## src/rtl/alu_host_driver.sv

```systemverilog
// Host-side sequencer for the 8-bit multi-cycle ALU: request -> BEGIN/LOAD/WAIT/capture -> response.
// Optional WAIT_END abort enabled by defining ALU_DRIVER_TIMEOUT_EN.
module alu_host_driver #(
  parameter int WORD_HOLD      = 1,
  parameter int TIMEOUT_CYCLES = 255,
  parameter int CNT_W          = 8
) (
  input  logic        clk,
  input  logic        reset,
  input  logic        req_valid,
  output logic        req_ready,
  input  logic [1:0]  req_op,
  input  logic [7:0]  req_x,
  input  logic [7:0]  req_y,
  input  logic [7:0]  req_z,
  output logic        rsp_valid,
  input  logic        rsp_ready,
  output logic [15:0] rsp_result,
  output logic        rsp_timeout,
  output logic        busy,
  output logic        alu_begin,
  output logic [1:0]  alu_op_code,
  output logic [7:0]  alu_inbus,
  input  logic [7:0]  alu_outbus,
  input  logic        alu_end
);

  typedef enum logic [2:0] {
    S_IDLE, S_BEGIN, S_LOAD, S_WAIT, S_CAP_HI, S_CAP_LO, S_RESP
  } state_t;

  localparam logic [1:0]       OP_DIV    = 2'b11;
  localparam logic [CNT_W-1:0] HOLD_LAST = CNT_W'(WORD_HOLD - 1);

  state_t           state, nstate;
  logic [1:0]       op_q, op_n;
  logic [7:0]       x_q, y_q, z_q, hi_q, lo_q;
  logic [1:0]       widx_q, widx_n, widx_last;
  logic [CNT_W-1:0] hold_q, hold_n;
  logic             accept, timed_out;

  logic             req_ready_d, busy_d, alu_begin_d, rsp_valid_d;
  logic [1:0]       alu_op_code_d;
  logic [7:0]       alu_inbus_d;
  logic [15:0]      rsp_result_d;

  assign accept    = (state == S_IDLE) && req_valid && req_ready;
  assign widx_last = (op_q == OP_DIV) ? 2'd2 : 2'd1;

`ifdef ALU_DRIVER_TIMEOUT_EN
  localparam logic [CNT_W-1:0] TO_LAST = CNT_W'(TIMEOUT_CYCLES - 1);
  logic [CNT_W-1:0] tcnt_q;

  // END in the same cycle as the limit takes priority over the abort
  assign timed_out = (state == S_WAIT) && !alu_end && (tcnt_q >= TO_LAST);

  always_ff @(posedge clk) begin
    if (!reset) begin
      tcnt_q      <= '0;
      rsp_timeout <= 1'b0;
    end else begin
      if (state != S_WAIT)      tcnt_q <= '0;
      else if (tcnt_q < TO_LAST) tcnt_q <= tcnt_q + 1'b1;
      rsp_timeout <= (nstate == S_RESP) && ((state == S_RESP) ? rsp_timeout : timed_out);
    end
  end
`else
  assign timed_out   = 1'b0;
  assign rsp_timeout = 1'b0;
`endif

  // State register and datapath captures
  always_ff @(posedge clk) begin
    if (!reset) begin
      state       <= S_IDLE;
      op_q        <= '0;
      x_q         <= '0;
      y_q         <= '0;
      z_q         <= '0;
      hi_q        <= '0;
      lo_q        <= '0;
      widx_q      <= '0;
      hold_q      <= '0;
      req_ready   <= 1'b0;
      busy        <= 1'b0;
      alu_begin   <= 1'b0;
      alu_op_code <= '0;
      alu_inbus   <= '0;
      rsp_valid   <= 1'b0;
      rsp_result  <= '0;
    end else begin
      state  <= nstate;
      widx_q <= widx_n;
      hold_q <= hold_n;
      if (accept) begin
        op_q <= req_op;
        x_q  <= req_x;
        y_q  <= req_y;
        z_q  <= req_z;
      end
      if (state == S_WAIT && alu_end) hi_q <= alu_outbus;
      if (state == S_CAP_HI)          lo_q <= alu_outbus;
      req_ready   <= req_ready_d;
      busy        <= busy_d;
      alu_begin   <= alu_begin_d;
      alu_op_code <= alu_op_code_d;
      alu_inbus   <= alu_inbus_d;
      rsp_valid   <= rsp_valid_d;
      rsp_result  <= rsp_result_d;
    end
  end

  // Next state and operand-word sequencing
  always_comb begin
    nstate = state;
    widx_n = widx_q;
    hold_n = hold_q;
    case (state)
      S_IDLE:   if (accept) nstate = S_BEGIN;
      S_BEGIN: begin
        nstate = S_LOAD;
        widx_n = '0;
        hold_n = '0;
      end
      S_LOAD: begin
        if (hold_q >= HOLD_LAST) begin
          hold_n = '0;
          if (widx_q >= widx_last) nstate = S_WAIT;
          else                     widx_n = widx_q + 2'd1;
        end else begin
          hold_n = hold_q + 1'b1;
        end
      end
      S_WAIT: begin
        if (alu_end)        nstate = S_CAP_HI;
        else if (timed_out) nstate = S_RESP;
      end
      S_CAP_HI: nstate = S_CAP_LO;
      S_CAP_LO: nstate = S_RESP;
      S_RESP:   if (rsp_ready) nstate = S_IDLE;
      default:  nstate = S_IDLE;
    endcase
  end

  // Outputs are decoded from the next state so they land in registers aligned with it
  always_comb begin
    op_n          = accept ? req_op : op_q;
    req_ready_d   = (nstate == S_IDLE);
    busy_d        = (nstate != S_IDLE);
    alu_begin_d   = (nstate == S_BEGIN);
    rsp_valid_d   = (nstate == S_RESP);
    alu_op_code_d = '0;
    alu_inbus_d   = '0;
    rsp_result_d  = '0;
    if (nstate inside {S_BEGIN, S_LOAD, S_WAIT, S_CAP_HI, S_CAP_LO})
      alu_op_code_d = op_n;
    if (nstate == S_LOAD) begin
      case (widx_n)
        2'd0:    alu_inbus_d = x_q;
        2'd1:    alu_inbus_d = y_q;
        default: alu_inbus_d = z_q;
      endcase
    end
    if (nstate == S_RESP) begin
      if (state == S_CAP_LO)    rsp_result_d = {hi_q, lo_q};
      else if (state == S_RESP) rsp_result_d = rsp_result;
    end
  end

endmodule

```

## config.mk

```make
export PLATFORM = ihp-sg13g2
export DESIGN_NAME = alu_host_driver
export DESIGN_NICKNAME = d
export VERILOG_FILES = /design/src/rtl/alu_host_driver.sv
export SDC_FILE = /design/constraint.sdc
export NUM_CORES = 1
export LEC_CHECK = 0
export BUFFER_PORTS_ARGS = -buffer_cell sg13g2_buf_2
export CAP_MARGIN = 20
export CORE_ASPECT_RATIO = 2
export CORE_MARGIN = 25
export CORE_UTILIZATION = 28
export DETAILED_ROUTE_END_ITERATION = 12
export PLACE_DENSITY_LB_ADDON = 0.12
export SLEW_MARGIN = 20
export SYNTH_ARGS = -nofsm -noshare
export SYNTH_HDL_FRONTEND = slang
export SYNTH_SLANG_ARGS = --single-unit
```

## constraint.sdc

```tcl
create_clock -name clk -period 1.6 [get_ports clk]
set_input_delay 0.08 -clock clk [delete_from_list [all_inputs] [get_ports clk]]
set_output_delay 0.08 -clock clk [all_outputs]
set_load 0.03 [all_outputs]
```

==> flow_summary.ini, run 1 <==
[synth]
synth_top_cell_area_share = 0.5816
seq_area_frac_synth = 0.5816
synth_area_per_cell_um2 = 19.13
synthCells = 339
ys_top_cells_by_count = 77 x dfrbpq_1, 34 x mux2_1, 34 x nor2_1, 31 x and2_1, 25 x nor3_1
synth_simple_gate_area_frac = 0.1969
synth_xor_area_frac = 0
synth_top_area_cell = dfrbpq_1
synth_compound_area_frac = 0.07598
synth.most_common_cell = dfrbpq_1
yosysWarnings = 1
netlist_area_um2 = 6486
ys_dominant_reg_cell = dfrbpq_1
ys_types = 29
synth.area.top_cells = dfrbpq_1 58%, mux2_1 9.5%, and2_1 4.3%
yosys_register_bits = 77
synth_comb_area_leader = simple AND/OR/NAND/NOR gates
muxShareOfSynthArea = 0.09512

[routing]
drc = 0
drt-total-wl_um = 13950
vias_per_cell = 5.061
wire_per_inst_um = 26.61
drt-initial-drc-count = 131
ant_nets = 0
dr.pass1.iters = 4
routed-via-count = 2652

[placed_design]
io_buffers = 68
gp_congestion = 0.4898
dpl.hpwl_um = 11490

[setup_path]
crit_chain = nor2b_2 -> a21oi_2 -> nor3_2 -> buf_1 -> mux2_1 -> nor3_1
cp-start-kind = register
cp_max_fo = 7
worstPathRequired_ns = 1.76
reg2regPathDepth = 6
worstPathArrival_ns = 1.52
max_stage_delay_ns = 0.27
path_class = register to register
slowest_stage = nor3_2
critPathCaptureType = register

[global_route]
grt_util_all_layers = 0.04740
grt_pass1_vias = 2812
grt_max_degree = 17
grt_overflow = 0
antenna_found_initial = 0
grt_pass1_wl_um = 20550

[sta]
worstMarginPinSlew_ns = 0.2930
relSlewSlack = 0.8831
finalHoldViolCount = 0
final.setup.tns_ns = 0
fmax_ghz = 0.7316
hold_ws_ns = 0.03778
rsz0062_at_grt = false
post-route-period-util = 0.8543
finClkSkew_ns = 0.01406
fin_crit_ns = 1.367
setup_viol = 0
final_max_slew_viol_count = 0
fanout_violations = 1

[die]
initial_core_util = 0.2863
nWellTaps = 0
fp.dieW_um = 157.6
io_pins = 70
rows = 56
core-area_um2 = 22660
die_area_um2 = 41810
die_h_um = 265.3

[min_path]
hold_depth = 3
holdCritPathClass = primary input to register

[clocking]
cts_tree = done
cts.path.max_buffers = 2
root_buffer = buf_8
htreeDepth = 4
numCtsBuffers = 17
clkTransAtPathRegs_ns = 0.03
insertion_delay_ns = 0.30
cts.sinks = 77

[power_and_ir_drop]
p_seq_frac = 0.525
p_sw_frac = 0.1579
combPwrFrac = 0.059
power_w = 0.005154
p_sw_w = 0.0008139
internal_power_w = 0.004339
clkPwrFrac = 0.416
p_per_area_nw_per_um2 = 600.1
vdd_drop_max_v = 0.003860
p_leak_nw = 918.7

[final_layout]
regArea_um2 = 3772
nets = 562
drive_gt1_frac = 0.1813
antennaDiodeCount = 0
multiInputGateArea_um2 = 2388
fillerInstances = 1466
area_growth_pct = 32.39

[status]
violations = fanout limit
outcome = finished, violations left

[flow_run]
maxCapViolCount = 0
==> routing by layer <==
metal / wire length, um / track usage
Metal5: 0 / 0
Metal4: 84 / 0.0001084
Metal3: 5608 / 0.06757
Metal2: 8253 / 0.1283
==> layout make-up <==
type                            count  share of cell area
Timing Repair Buffer              113              0.1244
Clock buffer                       17             0.08726
Tie cell                           78             0.06592
Inverter                            5            0.003169
Sequential cell                    77              0.4393
Clock inverter                      3            0.001902
Multi-Input combinational cell    231              0.2780
==> sequential cells by signal, summed over array words and instances (netlist names), 3 cells and up <==
register and cells:
alu_inbus 8, hi_q 8, lo_q 8, rsp_result 16, state 3, x_q 8
y_q 8, z_q 8
==> per-stage QoR <==
stage	std cells	setup slack (ns)	utilization	cell area, um^2
global route	524	0.1245	0.3790	8588
finish	524	0.2331	0.3790	8588
detailed placement	491	0.2803	0.3358	7610
CTS	519	0.2508	0.3754	8506
global placement	491	0.3086	0.3358	7610
floorplan	415	0.4063	-	7038
==> final timing paths <==
path / startpoint / to / slack, ns
setup / recovery: state[1] / alu_inbus[5] / 0.23
setup reg to reg: state[1] / alu_inbus[5] / 0.23
hold / removal: req_x[1] / x_q[1] / 0.04
hold reg to reg: lo_q[1] / lo_q[1] / 0.30
==> cell usage in the layout (no fill, tap or decap), drive strengths merged, types with 19 or more instances in the layout <==
cell	n
buf	117
dfrbpq	77
tiehi	77
nor2	38
mux2	34
and2	31
nor3	27
a21oi	22
nand2	20
a22oi	19
==> worst max-delay path: cells and delay by family (launching register included) <==
| family | cells | cell delay, ns |
|---|---|---|
| flops | 1 | 0.22 |
| simple gates | 3 | 0.55 |
| buf+inv | 1 | 0.18 |
| compound gates | 1 | 0.09 |
| mux | 1 | 0.18 |
==> power groups by stage <==
stage	Combinational, W	Clock [W]	Sequential [W]
after detailed placement	0.000286	0	0.00273
after global placement	0.000285	0	0.00273
after floorplan	0.000205	0	0.00273
after global routing	0.000336	0.00227	0.00271
final	0.000304	0.00214	0.00271
after CTS	0.000300	0.00220	0.00271
==> cell families after synthesis <==
kind of cell,count (synthesis)
and+or+nand+nor,148
buffers and inverters,29
AOI/OAI and AO/OA,49
muxes,34
other,2
DFF,77
==> repair_timing <==
action	4_1_cts	5_1_grt
hold endpoints to repair	16	8
hold buffers	8	5
setup buffers	0	0
resized for setup	0	0
No activity file was read; power rests on OpenSTA's default activity.
==> run 2: changes to the inputs <==
- clock period: 1.6 -> 1.32 ns (I/O delays scaled with it)
==> run 2 against run 1 <==
  * Critical path depth unchanged
  * Sequential share of layout area decreased by 0.30 points
  * Global-route usage grew 0.12 points
  * First-iteration DRC count is 28% lower
  * Sequential cell count is the same
  * Largest power group unchanged
  * Final cell count grew 0.95%
  * Clock-buffer cell count did not move
  * Combinational power up 22%
  * Routed wire length up 0.26%
  * The run still ends with fanout limit unresolved
  * Fmax rose by 13%
  * Register-to-register slack got worse by 0.13 ns
==> flow_summary.ini, run 2 (synthesis results as in run 1) <==
[final_layout]
stdcell_count = 529
antennaDiodeCount = 0
max_flop_register = rsp_result
area_growth_pct = 33.31
drive_gt1_frac = 0.1966
nets = 567
final_cell_mix = 77 x dfrbpq_1, 77 x tiehi, 73 x buf_2, 34 x nor2_1, 34 x mux2_1
largest_register_ff_count = 16

[sta]
finClkSkew_ns = 0.008891
finalHoldViolCount = 0
worstMarginPinSlew_ns = 0.2997
fmax_ghz = 0.8242
setup_viol = 0
final.setup.tns_ns = 0
rsz0062_at_grt = false
relSlewSlack = 0.8805
fin_crit_ns = 1.213
fanout_violations = 1
post-route-period-util = 0.9191
final_max_slew_viol_count = 0

[status]
violations = fanout limit
outcome = finished, violations left

[clocking]
insertion_delay_ns = 0.30
cts.sinks = 77
numCtsBuffers = 17
cts_tree = done
cts.path.max_buffers = 2
clkTransAtPathRegs_ns = 0.03
htreeDepth = 4
root_buffer = buf_8

[routing]
drt-initial-drc-count = 94
drc = 0
wl_metal3_um = 5543
routed-via-count = 2671
dr_wl_metal4_um = 175
ant_nets = 0
vias_per_cell = 5.049
wire_per_inst_um = 26.43
dr.pass1.iters = 4
wl_metal2_um = 8262
top_layer = Metal4
drt-total-wl_um = 13980

[global_route]
antenna_found_initial = 0
grt_util_all_layers = 0.04860
grt_max_degree = 17
grt_pass1_wl_um = 20810
grt_pass1_vias = 2858
grt_overflow = 0

[flow_run]
maxCapViolCount = 0

[setup_path]
worstPathRequired_ns = 1.47
path_class = register to register
cp_max_fo = 8
critPathCaptureType = register
cp-start-kind = register
worstPathArrival_ns = 1.37

[die]
fp.dieW_um = 157.6
die_area_um2 = 41810
core-area_um2 = 22660
die_h_um = 265.3
rows = 56
io_pins = 70
initial_core_util = 0.2863
nWellTaps = 0

[min_path]
holdCritPathClass = primary input to register

[power_and_ir_drop]
vdd_drop_max_v = 0.01107
p_leak_nw = 926.2
p_per_area_nw_per_um2 = 722.6

[placed_design]
dpl.cell_count = 495
io_buffers = 68
dpl.hpwl_um = 11540
gp_congestion = 0.4901
-- run 2: cell types whose count changed in the layout (fill, tap and decap cells not counted), sizes merged --
cell,before,now
dlygate4sd3,13,10
buf,117,125
-- run 2: worst paths after layout --
| check | startpoint | to | slack, ns | cells after the start |
|---|---|---|---|---|
| worst max-delay path | state[2] | alu_inbus[1] | 0.11 | 6 |
| worst min-delay path | req_x[3] | x_q[3] | 0.03 | 3 |
| worst max register to register | state[2] | alu_inbus[1] | 0.11 | 6 |
| worst min register to register | lo_q[6] | lo_q[6] | 0.30 | 2 |
-- run 2: worst max-delay path, stage by stage, from the launching register on --
cell      delay [ns]
dfrbpq_1        0.21
buf_1           0.13
a21o_1          0.13
a22oi_1         0.12
o21ai_1         0.10
or2_2           0.23
nor3_1          0.14
-- run 2: area by class of cell --
type	instances	area, um^2
timing repair buffer	118	1119
clock inverter	3	16.33
inverter	5	27.22
tie	78	566.1
fill	1421	14010
clock buffer	17	749.3
multi-input combinational	231	2397
sequential	77	3772
-- run 2: timing repair --
item,4_1_cts,5_1_grt
setup buffers,0,4
hold endpoints to repair,17,1
endpoints found under the setup margin,0,4
resized for setup,0,2
hold buffers,9,1
-- run 2: metrics by stage --
stage | cell area [um^2] | utilization | worst slack [ns] | hold WS (ns) | total power (W)
floorplan | 7038 | - | 0.1263 | 0.1715 | 0.003554
global placement | 7680 | 0.3390 | 0.1039 | 0.2491 | 0.003660
detailed placement | 7680 | 0.3390 | 0.08746 | 0.2594 | 0.003664
CTS | 8593 | 0.3792 | 0.07102 | 0.01167 | 0.006316
global route | 8647 | 0.3816 | 0.01121 | 0.0006156 | 0.006450
finish | 8647 | 0.3816 | 0.1068 | 0.03107 | 0.006249
-- run 2: metal layers --
metal,track usage,vias to the layer above
Metal5,0,-
Metal4,0.001518,0
Metal3,0.06663,30
Metal2,0.1336,1118
Metal1,-,1523
-- run 2: report_power, final --
| group | internal, W | switching (W) | total (W) |
|---|---|---|---|
| logic | 0.000193 | 0.000176 | 0.000370 |
| registers | 0.00325 | 0.0000329 | 0.00328 |
| clock network | 0.00182 | 0.000778 | 0.00260 |
| total | 0.00526 | 0.000988 | 0.00625 |
==> run 3: changes to the inputs <==
- CORE_UTILIZATION: 28 -> 40
==> run 3 against run 2 <==
  * The flow still finishes with violations (fanout limit)
  * Clock skew decreased by 0.0055 ns
  * Routed wire length decreased by 7.4%
  * First-iteration DRC count is 100% higher
  * Register-to-register slack got worse by 0.06 ns
  * Combinational power grew 1%
  * Worst hold slack gained 0.0053 ns
  * Final cell count down 1.1%
  * Utilization is 16 points higher
  * Sequential power about the same
  * Non-clock buffer count shrank 6
  * Critical endpoint is now alu_inbus[4]
  * Die area is 23% lower
  * Fmax fell by 4.4%
==> flow_summary.ini, run 3 (synthesis results as in run 1) <==
[status]
outcome = finished, violations left
violations = fanout limit

[final_layout]
final_cell_mix = 77 x dfrbpq_1, 77 x tiehi, 71 x buf_2, 34 x nor2_1, 34 x mux2_1
fillerInstances = 885
final_core_util = 0.5420
antennaDiodeCount = 0
drive_gt1_frac = 0.1950
area_growth_pct = 32.53
max_flop_register = rsp_result
nets = 561
largest_register_ff_count = 16

[global_route]
grt_pass1_vias = 2730
grt_overflow = 0
grt_util_all_layers = 0.05830
antenna_found_initial = 0
grt_pass1_wl_um = 19400
grt_max_degree = 17

[setup_path]
worstPathRequired_ns = 1.47
crit_chain = nor2b_2 -> a21oi_2 -> nor3_2 -> buf_4 -> mux2_1 -> nor3_1
cp.depth = 6
crit_family = simple AND/OR/NAND/NOR gates
cp_max_fo = 6
slowest_stage = dfrbpq_1
path_class = register to register
worstPathArrival_ns = 1.42
path_buf_inv = 1
cp-start-kind = register
reg2reg_slack_ns = 0.05
reg2regPathDepth = 6
critPathCaptureType = register
max_stage_delay_ns = 0.22

[die]
nWellTaps = 0
core-area_um2 = 15860
fp.dieW_um = 140.0
die_area_um2 = 32220
rows = 47
initial_core_util = 0.4089
io_pins = 70
die_h_um = 230.1

[placed_design]
place_ws_ns = 0.06444
dpl.hpwl_um = 10770
gp_congestion = 0.5138
io_buffers = 68

[routing]
drt-initial-drc-count = 192
top_layer = Metal4
dr_wl_metal4_um = 220
dr.pass1.iters = 4
wl_metal3_um = 4710
wl_metal2_um = 8015
ant_nets = 0
drt-total-wl_um = 12950
wire_per_inst_um = 24.75
vias_per_cell = 5.067
drc = 0
routed-via-count = 2650

[sta]
final_max_slew_viol_count = 0
relSlewSlack = 0.8819
finClkSkew_ns = 0.003387
fin_crit_ns = 1.269
setup_viol = 0
finalHoldViolCount = 0
fmax_ghz = 0.7879
post-route-period-util = 0.9615
setup_slack_ns = 0.05082
fanout_violations = 1
worstMarginPinSlew_ns = 0.2961

[clocking]
root_buffer = buf_8
numCtsBuffers = 17
clkTransAtPathRegs_ns = 0.03
htreeDepth = 4
cts.path.max_buffers = 2
cts_tree = done
cts.sinks = 77
insertion_delay_ns = 0.29

[power_and_ir_drop]
p_per_area_nw_per_um2 = 721.7
p_leak_nw = 505.0
vdd_drop_max_v = 0.007371

[flow_run]
maxCapViolCount = 0

[min_path]
holdCritPathClass = primary input to register
hold_depth = 3
run 3: cell types whose count changed in the layout (fill, tap and decap cells not counted):
cell and delta:
buf_1 -5, buf_2 -2, buf_4 +2, dlygate4sd3_1 -1, nor3_1 +1, nor3_2 -1, or2_1 +1, or2_2 -1
run 3: metrics by stage:
step | hold WS [ns] | area (um^2) | std cells | TNS [ns] | total power, W
5_1_grt | 0.006089 | 8597 | 523 | -0.01557 | 0.006389
3_5_place_dp | 0.2558 | 7677 | 494 | 0 | 0.003663
2_1_floorplan | 0.1715 | 7038 | 415 | 0 | 0.003554
3_3_place_gp | 0.2500 | 7677 | 494 | 0 | 0.003658
4_1_cts | 0.01618 | 8589 | 523 | 0 | 0.006263
6_report | 0.03638 | 8597 | 523 | 0 | 0.006204
run 3: tightest hold or removal path, cell delays in order:
cell	delay, ns
buf_2	0.06
mux2_1	0.10
and2_1	0.07
run 3: power breakdown:
group | switching [W] | internal [W]
sequential | 0.0000301 | 0.00325
clock | 0.000734 | 0.00182
combinational | 0.000175 | 0.000199
run 3: worst paths after layout:
kind,to,startpoint
worst max register to register,alu_inbus[4],state[1]
worst min-delay path,x_q[7],req_x[7]
worst max-delay path,alu_inbus[4],state[1]
worst min register to register,lo_q[7],lo_q[7]
run 3: layout make-up:
type	count	area, um^2	share of cell area
timing repair buffer	112	1078	0.1254
multi-input combinational	231	2388	0.2778
inverter	5	27.22	0.003166
clock inverter	3	16.33	0.001900
clock buffer	17	749.3	0.08717
tie	78	566.1	0.06585
sequential	77	3772	0.4388
run 3: timing repair:
item                                    in CTS  in global routing
hold endpoints to repair                    19                  0
endpoints found under the setup margin       0                  4
setup buffers                                0                  0
resized for setup                            0                  2
hold buffers                                 9                  0
run 3: routing by layer:
metal   up-vias  global-route usage
Metal1     1514                   -
Metal2     1109              0.1724
Metal3       27             0.07265
Metal4        0            0.001317
Metal5        -                   0
